### src/rtl/multicycle_ctrl_pkg.sv
// Shared encodings for the multicycle RV32 controller and its datapath:
// FSM states, opcodes, ALU operation codes and datapath mux selects.
package multicycle_ctrl_pkg;

   localparam int unsigned OPCODE_W = 7;
   localparam int unsigned FUNC3_W  = 3;
   localparam int unsigned STATE_W  = 4;
   localparam int unsigned ALUCTL_W = 3;
   localparam int unsigned SEL_W    = 2;

   typedef enum logic [STATE_W-1:0] {
      S_FETCH    = 4'd0,
      S_DECODE   = 4'd1,
      S_MEMADR   = 4'd2,
      S_MEMREAD  = 4'd3,
      S_MEMWB    = 4'd4,
      S_MEMWRITE = 4'd5,
      S_EXECR    = 4'd6,
      S_EXECI    = 4'd7,
      S_ALUWB    = 4'd8,
      S_BRANCH   = 4'd9,
      S_JAL      = 4'd10,
      S_LUI      = 4'd11,
      S_ILLEGAL  = 4'd12
   } state_t;

   localparam logic [OPCODE_W-1:0] OP_LOAD   = 7'b0000011;
   localparam logic [OPCODE_W-1:0] OP_STORE  = 7'b0100011;
   localparam logic [OPCODE_W-1:0] OP_RTYPE  = 7'b0110011;
   localparam logic [OPCODE_W-1:0] OP_ITYPE  = 7'b0010011;
   localparam logic [OPCODE_W-1:0] OP_BRANCH = 7'b1100011;
   localparam logic [OPCODE_W-1:0] OP_JAL    = 7'b1101111;
   localparam logic [OPCODE_W-1:0] OP_LUI    = 7'b0110111;

   localparam logic [ALUCTL_W-1:0] ALU_ADD   = 3'b000;
   localparam logic [ALUCTL_W-1:0] ALU_SUB   = 3'b001;
   localparam logic [ALUCTL_W-1:0] ALU_AND   = 3'b010;
   localparam logic [ALUCTL_W-1:0] ALU_OR    = 3'b011;
   localparam logic [ALUCTL_W-1:0] ALU_PASSB = 3'b100;
   localparam logic [ALUCTL_W-1:0] ALU_SLT   = 3'b101;
   localparam logic [ALUCTL_W-1:0] ALU_XOR   = 3'b110;
   localparam logic [ALUCTL_W-1:0] ALU_SRL   = 3'b111;

   localparam logic [SEL_W-1:0] RES_ALUOUT    = 2'b00;
   localparam logic [SEL_W-1:0] RES_DATA      = 2'b01;
   localparam logic [SEL_W-1:0] RES_ALURESULT = 2'b10;

   localparam logic [SEL_W-1:0] SRCA_PC    = 2'b00;
   localparam logic [SEL_W-1:0] SRCA_OLDPC = 2'b01;
   localparam logic [SEL_W-1:0] SRCA_RS1   = 2'b10;

   localparam logic [SEL_W-1:0] SRCB_RS2  = 2'b00;
   localparam logic [SEL_W-1:0] SRCB_IMM  = 2'b01;
   localparam logic [SEL_W-1:0] SRCB_FOUR = 2'b10;

   // ALU operation class handed from the FSM to the ALU decoder
   typedef enum logic [1:0] {
      ALUOP_ADD   = 2'b00,
      ALUOP_SUB   = 2'b01,
      ALUOP_FUNC  = 2'b10,
      ALUOP_PASSB = 2'b11
   } aluop_t;

   typedef struct packed {
      logic             pc_write;
      logic             adr_src;
      logic             ir_write;
      logic             mem_write;
      logic             reg_write;
      logic [SEL_W-1:0] result_src;
      logic [SEL_W-1:0] alu_src_a;
      logic [SEL_W-1:0] alu_src_b;
      logic             instr_done;
   } ctrl_t;

   // State that follows DECODE for a given opcode
   function automatic state_t decode_next(input logic [OPCODE_W-1:0] op);
      state_t nxt;
      case (op)
         OP_LOAD, OP_STORE: nxt = S_MEMADR;
         OP_RTYPE:          nxt = S_EXECR;
         OP_ITYPE:          nxt = S_EXECI;
         OP_BRANCH:         nxt = S_BRANCH;
         OP_JAL:            nxt = S_JAL;
         OP_LUI:            nxt = S_LUI;
         default:           nxt = S_ILLEGAL;
      endcase
      return nxt;
   endfunction

endpackage

### src/rtl/multicycle_ctrl_alu_decoder.sv
// Maps ALU operation class plus func3/func7_5/opcode[5] onto the ALU control code.
module multicycle_ctrl_alu_decoder
   import multicycle_ctrl_pkg::*;
(
   input  aluop_t              alu_op,
   input  logic [FUNC3_W-1:0]  func3,
   input  logic                func7_5,
   input  logic                op5,
   output logic [ALUCTL_W-1:0] alu_control
);

   always_comb begin
      alu_control = ALU_ADD;
      case (alu_op)
         ALUOP_ADD:   alu_control = ALU_ADD;
         ALUOP_SUB:   alu_control = ALU_SUB;
         ALUOP_PASSB: alu_control = ALU_PASSB;
         ALUOP_FUNC: begin
            case (func3)
               3'b000:  alu_control = (op5 && func7_5) ? ALU_SUB : ALU_ADD;
               3'b010:  alu_control = ALU_SLT;
               3'b100:  alu_control = ALU_XOR;
               3'b101:  alu_control = ALU_SRL;
               3'b110:  alu_control = ALU_OR;
               3'b111:  alu_control = ALU_AND;
               default: alu_control = ALU_ADD;
            endcase
         end
         default:     alu_control = ALU_ADD;
      endcase
   end

endmodule

### src/rtl/multicycle_ctrl.sv
// Control FSM for the multicycle RV32 datapath: sequences fetch, decode,
// execute and writeback, and drives every datapath select and write enable.
module multicycle_ctrl
   import multicycle_ctrl_pkg::*;
#(
   parameter bit USE_MEM_READY = 1'b1,
   parameter bit ILLEGAL_HALT  = 1'b1
) (
   input  logic                clk,
   input  logic                rst,
   input  logic [OPCODE_W-1:0] opcode,
   input  logic [FUNC3_W-1:0]  func3,
   input  logic                func7_5,
   input  logic                zero,
   input  logic                MemReady,
   output logic                PCWrite,
   output logic                AdrSrc,
   output logic                IRWrite,
   output logic                MemWrite,
   output logic                RegWrite,
   output logic [SEL_W-1:0]    ResultSrc,
   output logic [SEL_W-1:0]    ALUSrcA,
   output logic [SEL_W-1:0]    ALUSrcB,
   output logic [ALUCTL_W-1:0] ALUControl,
   output logic                InstrDone,
   output logic                Illegal,
   output logic [STATE_W-1:0]  State
);

   state_t state;
   state_t decoded;
   logic   illegal_q;
   logic   mem_ready;
   logic   taken;
   aluop_t alu_op;
   ctrl_t  ctrl;

   assign mem_ready = USE_MEM_READY ? MemReady : 1'b1;
   assign decoded   = decode_next(opcode);
   // func3[0] distinguishes bne from beq
   assign taken     = func3[0] ? ~zero : zero;

   always_ff @(posedge clk) begin
      if (rst) begin
         state     <= S_FETCH;
         illegal_q <= 1'b0;
      end else begin
         case (state)
            S_FETCH:    if (mem_ready) state <= S_DECODE;
            S_DECODE: begin
               state <= decoded;
               if (decoded == S_ILLEGAL) illegal_q <= 1'b1;
            end
            S_MEMADR:   state <= opcode[5] ? S_MEMWRITE : S_MEMREAD;
            S_MEMREAD:  if (mem_ready) state <= S_MEMWB;
            S_MEMWB:    state <= S_FETCH;
            S_MEMWRITE: if (mem_ready) state <= S_FETCH;
            S_EXECR, S_EXECI, S_JAL, S_LUI: state <= S_ALUWB;
            S_ALUWB:    state <= S_FETCH;
            S_BRANCH:   state <= S_FETCH;
            S_ILLEGAL:  if (!ILLEGAL_HALT) state <= S_FETCH;
            default:    state <= S_FETCH;
         endcase
      end
   end

   // Moore decode of the current state; memory handshakes gate the enables
   always_comb begin
      ctrl   = '0;
      alu_op = ALUOP_ADD;
      case (state)
         S_FETCH: begin
            ctrl.adr_src    = 1'b0;
            ctrl.alu_src_a  = SRCA_PC;
            ctrl.alu_src_b  = SRCB_FOUR;
            ctrl.result_src = RES_ALURESULT;
            ctrl.ir_write   = mem_ready;
            ctrl.pc_write   = mem_ready;
         end
         S_DECODE: begin
            ctrl.alu_src_a = SRCA_OLDPC;
            ctrl.alu_src_b = SRCB_IMM;
         end
         S_MEMADR: begin
            ctrl.alu_src_a = SRCA_RS1;
            ctrl.alu_src_b = SRCB_IMM;
         end
         S_MEMREAD: ctrl.adr_src = 1'b1;
         S_MEMWB: begin
            ctrl.result_src = RES_DATA;
            ctrl.reg_write  = 1'b1;
            ctrl.instr_done = 1'b1;
         end
         S_MEMWRITE: begin
            ctrl.adr_src    = 1'b1;
            ctrl.mem_write  = 1'b1;
            ctrl.instr_done = mem_ready;
         end
         S_EXECR: begin
            ctrl.alu_src_a = SRCA_RS1;
            ctrl.alu_src_b = SRCB_RS2;
            alu_op         = ALUOP_FUNC;
         end
         S_EXECI: begin
            ctrl.alu_src_a = SRCA_RS1;
            ctrl.alu_src_b = SRCB_IMM;
            alu_op         = ALUOP_FUNC;
         end
         S_ALUWB: begin
            ctrl.result_src = RES_ALUOUT;
            ctrl.reg_write  = 1'b1;
            ctrl.instr_done = 1'b1;
         end
         S_BRANCH: begin
            ctrl.alu_src_a  = SRCA_RS1;
            ctrl.alu_src_b  = SRCB_RS2;
            ctrl.result_src = RES_ALUOUT;
            ctrl.pc_write   = taken;
            ctrl.instr_done = 1'b1;
            alu_op          = ALUOP_SUB;
         end
         S_JAL: begin
            ctrl.alu_src_a  = SRCA_OLDPC;
            ctrl.alu_src_b  = SRCB_FOUR;
            ctrl.result_src = RES_ALUOUT;
            ctrl.pc_write   = 1'b1;
         end
         S_LUI: begin
            ctrl.alu_src_b = SRCB_IMM;
            alu_op         = ALUOP_PASSB;
         end
         default: ctrl = '0;
      endcase
   end

   multicycle_ctrl_alu_decoder u_alu_decoder (
      .alu_op      (alu_op),
      .func3       (func3),
      .func7_5     (func7_5),
      .op5         (opcode[5]),
      .alu_control (ALUControl)
   );

   // Reset suppresses every architectural write in the cycle it is seen
   assign PCWrite   = ctrl.pc_write   & ~rst;
   assign IRWrite   = ctrl.ir_write   & ~rst;
   assign MemWrite  = ctrl.mem_write  & ~rst;
   assign RegWrite  = ctrl.reg_write  & ~rst;
   assign InstrDone = ctrl.instr_done & ~rst;
   assign AdrSrc    = ctrl.adr_src;
   assign ResultSrc = ctrl.result_src;
   assign ALUSrcA   = ctrl.alu_src_a;
   assign ALUSrcB   = ctrl.alu_src_b;
   assign Illegal   = illegal_q & ~rst;
   assign State     = state;

endmodule

### config.mk
export PLATFORM = asap7
export DESIGN_NAME = multicycle_ctrl
export DESIGN_NICKNAME = d
export VERILOG_FILES = /design/src/rtl/multicycle_ctrl_pkg.sv /design/src/rtl/multicycle_ctrl_alu_decoder.sv /design/src/rtl/multicycle_ctrl.sv
export SDC_FILE = /design/constraint.sdc
export NUM_CORES = 1
export LEC_CHECK = 0
export BUFFER_PORTS_ARGS = -buffer_cell BUFx4_ASAP7_75t_R
export CAP_MARGIN = 20
export CORE_MARGIN = 1
export CORE_UTILIZATION = 50
export CORNER = TC
export CTS_CLUSTER_SIZE = 25
export DETAILED_ROUTE_END_ITERATION = 10
export HOLD_SLACK_MARGIN = 2.0
export PLACE_DENSITY_LB_ADDON = 0.2
export SETUP_SLACK_MARGIN = 30.0
export SLEW_MARGIN = 20
export SYNTH_ARGS = -nofsm -noshare
export SYNTH_HDL_FRONTEND = slang
export SYNTH_HIERARCHICAL = 1
export SYNTH_MINIMUM_KEEP_SIZE = 0
export SYNTH_SLANG_ARGS = --single-unit
### constraint.sdc
# times in ps, capacitances in fF
create_clock -name clk -period 401 [get_ports clk]
set_input_delay 80.2 -clock clk [delete_from_list [all_inputs] [get_ports clk]]
set_output_delay 80.2 -clock clk [all_outputs]
set_load 0.5 [all_outputs]
==> results of run 1 <==
[power groups by stage]
stage,Clock [mW],Sequential [mW],Combinational [mW]
floorplan,0,0.0338,0.110
global placement,0,0.0326,0.155
detailed placement,0,0.0329,0.156
CTS,0.0164,0.0313,0.160
global route,0.0174,0.0318,0.173
finish,0.0162,0.0316,0.166
[sequential cells by signal (all words and copies together) (netlist names)]
register / cells
State: 4
illegal_q: 1
[metrics by stage]
step	util	area (sq um)	setup WS, ps
2_1_floorplan	-	11.98	74.45
3_3_place_gp	0.7235	16.14	65.17
3_5_place_dp	0.7235	16.14	59.93
4_1_cts	0.7451	16.62	31.62
5_1_grt	0.7601	16.96	29.44
6_report	0.7601	16.96	36.88
[routing by layer]
metal	share of wire	wire, microns	GRT usage	vias to the layer above
M3	0.50	142	0.1456	76
M7	0	0	0	-
M1	-	-	-	495
M6	0	0	0	0
M5	0.074	21	0.05342	0
M2	0.35	100	0.1449	626
M4	0.077	22	0.01544	21
[synth_stat cells]
master    count  area [sq um]
NAND2x1       5        0.4374
AND5x1        3        0.3499
OAI21x1       2        0.2333
INVx3         3        0.2187
AO22x1        1        0.1312
DFFHQNx1      5         1.458
AND2x2        8        0.6998
INVx4         1       0.08748
XOR2x1        1        0.1750
AO32x1        1        0.1166
BUFx2         3        0.2187
OR4x1         2        0.2041
INVx2         1       0.05832
AND4x1        4        0.4082
AND3x2        1        0.1021
NAND3x1       1        0.1604
AOI221x1      2        0.4082
AND4x2        1        0.1166
AO221x1       1        0.1458
NOR2x1        5        0.4374
OR3x1         3        0.2624
INVx1        14        0.6124
AOI21x1       3        0.3499
BUFx12f       1        0.2624
OR2x2         2        0.1750
AOI211x1      1        0.1750
XOR2x2        2        0.3208
OA21x2        7        0.7144
AND3x1       18         1.575
OA211x2       5        0.5832
AO21x1        7        0.6124
BUFx3         2        0.1750
[path summary, 6_finish.rpt]
path,startpoint,endpoint,slack [ps],depth (start not counted)
setup / recovery,State[0],ALUControl[0],37,7
hold / removal,illegal_q,illegal_q,57,1
setup reg to reg,State[2],State[0],132,7
hold reg to reg,illegal_q,illegal_q,57,1
[kinds of logic after synthesis]
group,count (synthesis),synth area share
simple gates,53,0.4112
compound gates,30,0.2895
buf+inv,25,0.1363
flops,5,0.1217
xor+xnor,3,0.04136
[critical path, cell delays in order, from the launching register on]
cell and delay [ps]:
DFFHQNx1 62, INVx4 20, AND3x2 36, OA21x2 33, INVx3 11, OR3x1 27, OA211x2 31, BUFx4 26
[timing repair]
item	4_1_cts	5_1_grt
setup buffers	2	3
hold buffers	0	0
resized for setup	1	3
endpoints found under the setup margin	1	1
[layout make-up]
type,instances,area [sq um],share of cell area
Timing Repair Buffer,43,4.316,0.2545
Inverter,19,0.9769,0.05761
Multi-Input combinational cell,86,8.908,0.5254
Tap cell,34,0.9914,0.05847
Clock buffer,4,0.2916,0.01720
Sequential cell,5,1.473,0.08684
[placed cells by master (no fill, tap or decap), types with 5 or more instances in the layout]
master,count
NAND2x1,5
INVx1,14
BUFx4,34
AND3x1,17
OA211x2,5
OA21x2,7
BUFx3,8
NOR2x1,5
AND2x2,8
AO21x1,7
==> flow_summary.toml, run 1 <==
[route]
via_per_inst = 6.377
ant_nets = 0
wl_per_cell_microns = 1.492
drcViolationCount = 0
wirelength_microns = 285
dr.pass1.iters = 2
vias = 1218
drtIter0Drc = 38

[yosys]
synth_area_sq_um = 11.99
synth_cell_types = 32
synth-seq-cells = 5
ys_seq_area_frac = 0.1217
synth_warnings = 33
synthesis.nets = 131
syn_inst = 116
avgSynthCellArea_sq_um = 0.1033

[grt]
grt.overflow.total = 0
grt_max_degree = 16
grt_pass1_vias = 1180
grt_pass1_wl_microns = 471
track_usage = 0.07348

[pwr]
switchingPower_mw = 0.08412
p_int_mw = 0.1295
power_mw = 0.2137
power.leakage_nw = 16.99
netSwitchingFraction = 0.3937
vdd_drop_max_v = 0.005570
combinationalPowerShare = 0.776
p_per_area_nw_per_um2 = 12600
seqPwrFrac = 0.148
power.share.clock = 0.076

[finish]
nets = 173
area_growth_pct = 41.48
n_antenna_cell = 0
drive_gt1_frac = 0.5096
fin_cells = 191
nFillCells = 134

[timing]
finalSetupViolCount = 0
drv_slew = 0
max_slew_margin = 0.8666
setup-tns-final_ps = 0
hold_ws_ps = 57.25
tightest_slew_ps = 42.70
clock.fmax_mhz = 2746
min_period_ps = 364.1
post-route-period-util = 0.9080
hold_viol_final = 0
rsz0062_at_grt = "false"
finClkSkew_ps = 1.998

[placed_design]
place.port_buffers = 34
dp_cells = 182
hpwl_microns = 227.9
gp_congestion = 0.5091

[run_status]
status = "complete, no violations"

[worst_setup_path]
cp-start-kind = "register"
crit_type = "register to output pin"
required_ps = 321
critPathArrivalTime_ps = 284
crit_path_end_kind = "output pin"
cp_max_fo = 9

[clock_network]
cts-root-buf = "BUFx2"
cts_tree = "done"
cts.sinks = 5
clk_pin_slew_ps = 11
clkLatencyLatePin_ps = 36
cts_buffers = 3
htree_levels = 1
cts_buffer_depth = 2

[floorplan]
initial_core_util = 0.5373
die_w_microns = 6.895
core-area_sq_um = 22.31
placementRows = 17
io_pins = 35
die_h_microns = 6.895
die_area_sq_um = 47.54

[job]
maxCapViolations = 0

[hold_path]
worstHoldPathType = "register to register"
No activity file was read; power rests on OpenSTA's default activity.
==> inputs of run 2 (changes only) <==
Settings changed: MAX_ROUTING_LAYER set to M5, SYNTH_HIERARCHICAL 1 to unset, SYNTH_MINIMUM_KEEP_SIZE 0 to unset.
==> run 2 against run 1 <==
Routed wire length down 9.5%. Register-to-register slack got worse by 24 ps. Worst setup slack better by 10 ps. Non-clock buffer count shrank 6. Highest routed layer unchanged.
==> flow_summary.toml, run 2 <==
[floorplan]
core-area_sq_um = 22.31
placementRows = 17
die_h_microns = 6.922
die_area_sq_um = 47.91
initial_core_util = 0.5431
io_pins = 35
die_w_microns = 6.922

[clock_network]
cts-root-buf = "BUFx2"
ctsHoldBuffers = 0
htree_levels = 1
cts_buffers = 3
clk_pin_slew_ps = 12
cts_tree = "done"
postCtsSetupBuffers = 0
post_cts_resized = 0
clkLatencyLatePin_ps = 35
cts_buffer_depth = 2
cts.sinks = 5

[finish]
final_common_cell = "BUFx4"
drive_gt1_frac = 0.4755
layout_common_cells = "34 x BUFx4, 13 x AND3x1, 9 x INVx1, 7 x NAND2x1"
area_growth_pct = 31.65
n_antenna_cell = 0
fin_util = 0.7150
largest_reg_flops = 4
nets = 159

[yosys]
synth_top_area_share = 0.1203
yosysMostFrequentCell = "AND3x1"
ys_top_cells_by_area = "DFFHQNx1 12%, AND3x1 9.4%, XOR2x2 5.3%"
syn_inst = 112
synth-seq-cells = 5
synth_ff_type = "DFFHQNx1"
synth_warnings = 1
synth_cell_types = 31
synth_area_sq_um = 12.12
ys_seq_area_frac = 0.1203
yosys.area.top_type = "DFFHQNx1"
synth_commonest_cells = "13 x AND3x1, 9 x INVx1, 7 x NAND2x1"
avgSynthCellArea_sq_um = 0.1082
async_flop_share = 0
synthesis.nets = 127

[worst_setup_path]
cp_max_fo = 17
r2r_cells = 6
critPathArrivalTime_ps = 274
cp-start-kind = "register"
required_ps = 321
crit_path_end_kind = "output pin"
crit_type = "register to output pin"

[route]
vias = 1131
dr.pass1.iters = 3
wl_per_cell_microns = 1.458
drtIter0Drc = 13
via_per_inst = 6.390
wirelength_microns = 258
drcViolationCount = 0
ant_nets = 0

[grt]
track_usage = 0.08918
grt_pass1_wl_microns = 447
grt.overflow.total = 0
grt_pass1_vias = 1107
grt_max_degree = 18

[run_status]
status = "complete, no violations"

[job]
maxCapViolations = 0

[placed_design]
hpwl_microns = 206.8
gp_congestion = 0.5675
place.port_buffers = 34
preCtsSetupSlack_ps = 87.59

[timing]
tightest_slew_ps = 127.8
hold_ws_ps = 55.69
finalSetupViolCount = 0
clock.fmax_mhz = 2825
setup_ws_ps = 47.01
max_slew_margin = 0.6006
rsz0062_at_grt = "false"
drv_slew = 0
setup-tns-final_ps = 0
hold_viol_final = 0
post-route-period-util = 0.8828
finClkSkew_ps = 1.687
min_period_ps = 354.0

[pwr]
power.leakage_nw = 15.24
p_per_area_nw_per_um2 = 13930
power_mw = 0.2221
vdd_drop_max_v = 0.005270

[hold_path]
holdPathStages = 1
worstHoldPathType = "register to register"
[run 2: cell count changes in the layout (fill, tap and decap cells not counted), sizes merged, moves of 2 or more]
cell | previous run | this run
OR3 | 3 | 6
OA21 | 7 | 5
AND5 | 3 | 0
AND3 | 19 | 13
OAI21 | 2 | 4
AO21 | 7 | 5
OR5 | 0 | 3
AO32 | 1 | 5
AND2 | 8 | 6
BUF | 47 | 41
INV | 19 | 13
AOI21 | 3 | 1
NAND2 | 5 | 8
[run 2: area by class of cell]
cell class	count	area, sq um
Clock buffer	4	0.2916
Fill cell	139	6.357
Inverter	13	0.6853
Multi-Input combinational cell	84	8.792
Sequential cell	5	1.458
Tap cell	34	0.9914
Timing Repair Buffer	37	3.732
[run 2: power breakdown]
part | leakage [nW] | internal [mW] | total, mW | switching (mW)
Combinational | 13.8 | 0.0956 | 0.164 | 0.0686
Clock | 0.273 | 0.00997 | 0.0159 | 0.00589
Sequential | 1.12 | 0.0262 | 0.0421 | 0.0159
[run 2: metal layers]
| metal | vias to the layer above | wire length [microns] | track usage |
|---|---|---|---|
| M2 | 586 | 98 | 0.1418 |
| M6 | 0 | 0 | - |
| M7 | - | 0 | - |
| M5 | 0 | 7 | 0.02364 |
| M3 | 61 | 136 | 0.1508 |
| M4 | 19 | 16 | 0.01286 |
| M1 | 465 | - | - |
[run 2: kinds of logic after synthesis]
group                     after synthesis  share of synthesized area
AOI/OAI and AO/OA                      27                     0.2551
xor gates and xnor gates                4                    0.05295
buffers and inverters                  23                     0.1540
DFF                                     5                     0.1203
and+or+nand+nor                        53                     0.4176
[run 2: per-stage QoR]
| stage | area [sq um] | std cells |
|---|---|---|
| after floorplan | 12.12 | 112 |
| after global placement | 15.66 | 173 |
| after detailed placement | 15.66 | 173 |
| after CTS | 15.95 | 177 |
| after global routing | 15.95 | 177 |
| final | 15.95 | 177 |
[run 2: path summary, 6_finish.rpt]
kind / start / to / slack [ps]
setup / recovery: State[1] / PCWrite / 47
hold / removal: illegal_q / illegal_q / 56
setup reg to reg: State[3] / State[2] / 107
hold reg to reg: illegal_q / illegal_q / 56
[run 2: worst max-delay path, cell delays in order (launching register included)]
cell and delay [ps]:
DFFHQNx1 104, NOR2x1 33, AO21x1 28, AO32x1 29, AND3x1 18, BUFx4 25
==> inputs of run 3 (changes only) <==
Settings changed: RECOVER_POWER set to 100.
==> run 3 against run 2 <==
Cell count stayed put. Combinational power about the same. Worst setup slack got worse by 14 ps. Total power fell by 2.5%. Utilization is 0.92 points lower. Clock power about the same. Non-clock buffer count unchanged. Via count rose by 0.44%. Die area stayed put. Largest cell class unchanged. Largest power group unchanged. Highest routed layer unchanged.
==> flow_summary.toml, run 3 (synthesized netlist as in run 2, its figures left out) <==
[placed_design]
place.port_buffers = 34
dp_cells = 173
gp_congestion = 0.5675
hpwl_microns = 206.8

[route]
via_per_inst = 6.418
drcViolationCount = 0
wl_per_cell_microns = 1.458
wirelength_microns = 258
dr.pass1.iters = 4
vias = 1136
drtIter0Drc = 12
ant_nets = 0

[finish]
nFillCells = 144
layout_common_cells = "34 x BUFx4, 13 x INVx1, 13 x AND3x1, 8 x NAND2x1"
seq_area_sq_um = 1.458
multi_input_area_sq_um = 8.719
final_common_cell = "BUFx4"
drive_gt1_frac = 0.4336
n_antenna_cell = 0
area_growth_pct = 29.96
fin_cells = 177
nets = 159
largest_reg_flops = 4

[floorplan]
die_h_microns = 6.922
initial_core_util = 0.5431
core-area_sq_um = 22.31
io_pins = 35
die_w_microns = 6.922
placementRows = 17
die_area_sq_um = 47.91

[timing]
clock.fmax_mhz = 2717
hold_ws_ps = 55.69
finClkSkew_ps = 1.693
max_slew_margin = 0.6355
post-route-period-util = 0.9179
rsz0062_at_grt = "false"
finalSetupViolCount = 0
hold_viol_final = 0
drv_slew = 0
min_period_ps = 368.1
tightest_slew_ps = 116.6
setup-tns-final_ps = 0

[worst_setup_path]
critPathArrivalTime_ps = 288
reg2reg_to = "State[2]"
cp_slowest_cell = "DFFHQNx1"
critPathMaxStageDelay_ps = 99
r2r_cells = 5
r2r-start = "State[1]"
crit_chain = "INVx1, NAND2x1, INVx1, AO32x1, BUFx4"
cp_top_family = "flip-flops"
cp-start-kind = "register"
cp_num_buf_inv = 3
cp_max_fo = 17
r2r_setup_slack_ps = 81
path_common_cell = "INVx1"
required_ps = 321
crit_path_end_kind = "output pin"
crit_type = "register to output pin"

[clock_network]
cts.sinks = 5
cts-root-buf = "BUFx2"
clk_pin_slew_ps = 12
htree_levels = 1
cts_buffers = 3
cts_buffer_depth = 2
postCtsSetupBuffers = 0
ctsHoldBuffers = 0
clkLatencyLatePin_ps = 35
post_cts_resized = 0
cts_tree = "done"

[hold_path]
whs_endpoint = "illegal_q"
holdPathStages = 1
min_from = "illegal_q"
worstHoldPathType = "register to register"

[grt]
grt.overflow.total = 0
grt_pass1_wl_microns = 447
grt_pass1_vias = 1107
grt_max_degree = 18
track_usage = 0.08918

[pwr]
power_mw = 0.2165
vdd_drop_max_v = 0.005145
p_per_area_nw_per_um2 = 13750
power.leakage_nw = 14.81

[job]
maxCapViolations = 0

[run_status]
status = "complete, no violations"
## run 3: changes by cell type in the layout (fill, tap and decap cells not counted)
| cell | before | now |
|---|---|---|
| INVx2 | 2 | 0 |
| NAND2x2 | 1 | 0 |
| AND4x1 | 4 | 5 |
| BUFx2 | 4 | 5 |
| NAND2x1 | 7 | 8 |
| INVx5 | 1 | 0 |
| INVx3 | 1 | 0 |
| INVx1 | 9 | 13 |
| BUFx3 | 3 | 2 |
| AND4x2 | 1 | 0 |
## run 3: layer usage
metal	up-vias	track usage	wire length, microns	share of wire
M1	465	-	-	-
M2	581	0.1418	96	0.37
M3	71	0.1508	135	0.52
M4	19	0.01286	18	0.070
M5	0	0.02364	7	0.027
M6	0	-	0	0
M7	-	-	0	0
## run 3: worst register-to-register path, delay by kind of cell, from the launching register on
| kind | cells | stage delay, ps |
|---|---|---|
| AOI/OAI and AO/OA | 2 | 64 |
| buffers and inverters | 1 | 59 |
| DFF | 1 | 99 |
| and+or+nand+nor | 2 | 86 |
## run 3: worst max path at each step
stage | cells past startpoint | from | endpoint
2_1_floorplan | 6 | State[3] | PCWrite
3_3_place_gp | 7 | func3[2] | ALUControl[0]
3_5_place_dp | 5 | State[1] | PCWrite
4_1_cts | 5 | State[1] | PCWrite
5_1_grt | 5 | State[1] | ALUSrcA[1]
6_report | 5 | State[1] | ALUSrcA[1]
## run 3: stage by stage
step                        util  worst slack (ps)  area, sq um
after floorplan                -             127.9        12.12
after global placement    0.7020             91.40        15.66
after detailed placement  0.7020             87.59        15.66
after CTS                 0.7150             47.71        15.95
after global routing      0.7059             20.66        15.75
final                     0.7059             32.90        15.75
## run 3: power breakdown
part           total [mW]  leakage, nW  switching (mW)  internal, mW
Sequential         0.0400         1.12          0.0139        0.0261
Combinational       0.161         13.4          0.0677        0.0929
Clock              0.0159        0.273         0.00589       0.00997
Total               0.217         14.8          0.0875         0.129
## run 3: layout make-up
cell class              instances  share of cell area
inverters                      13             0.03611
well taps                      34             0.06296
clock buffers                   4             0.01852
repair buffers                 37              0.2361
flip-flops and latches          5             0.09259
multi-input cells              84              0.5537
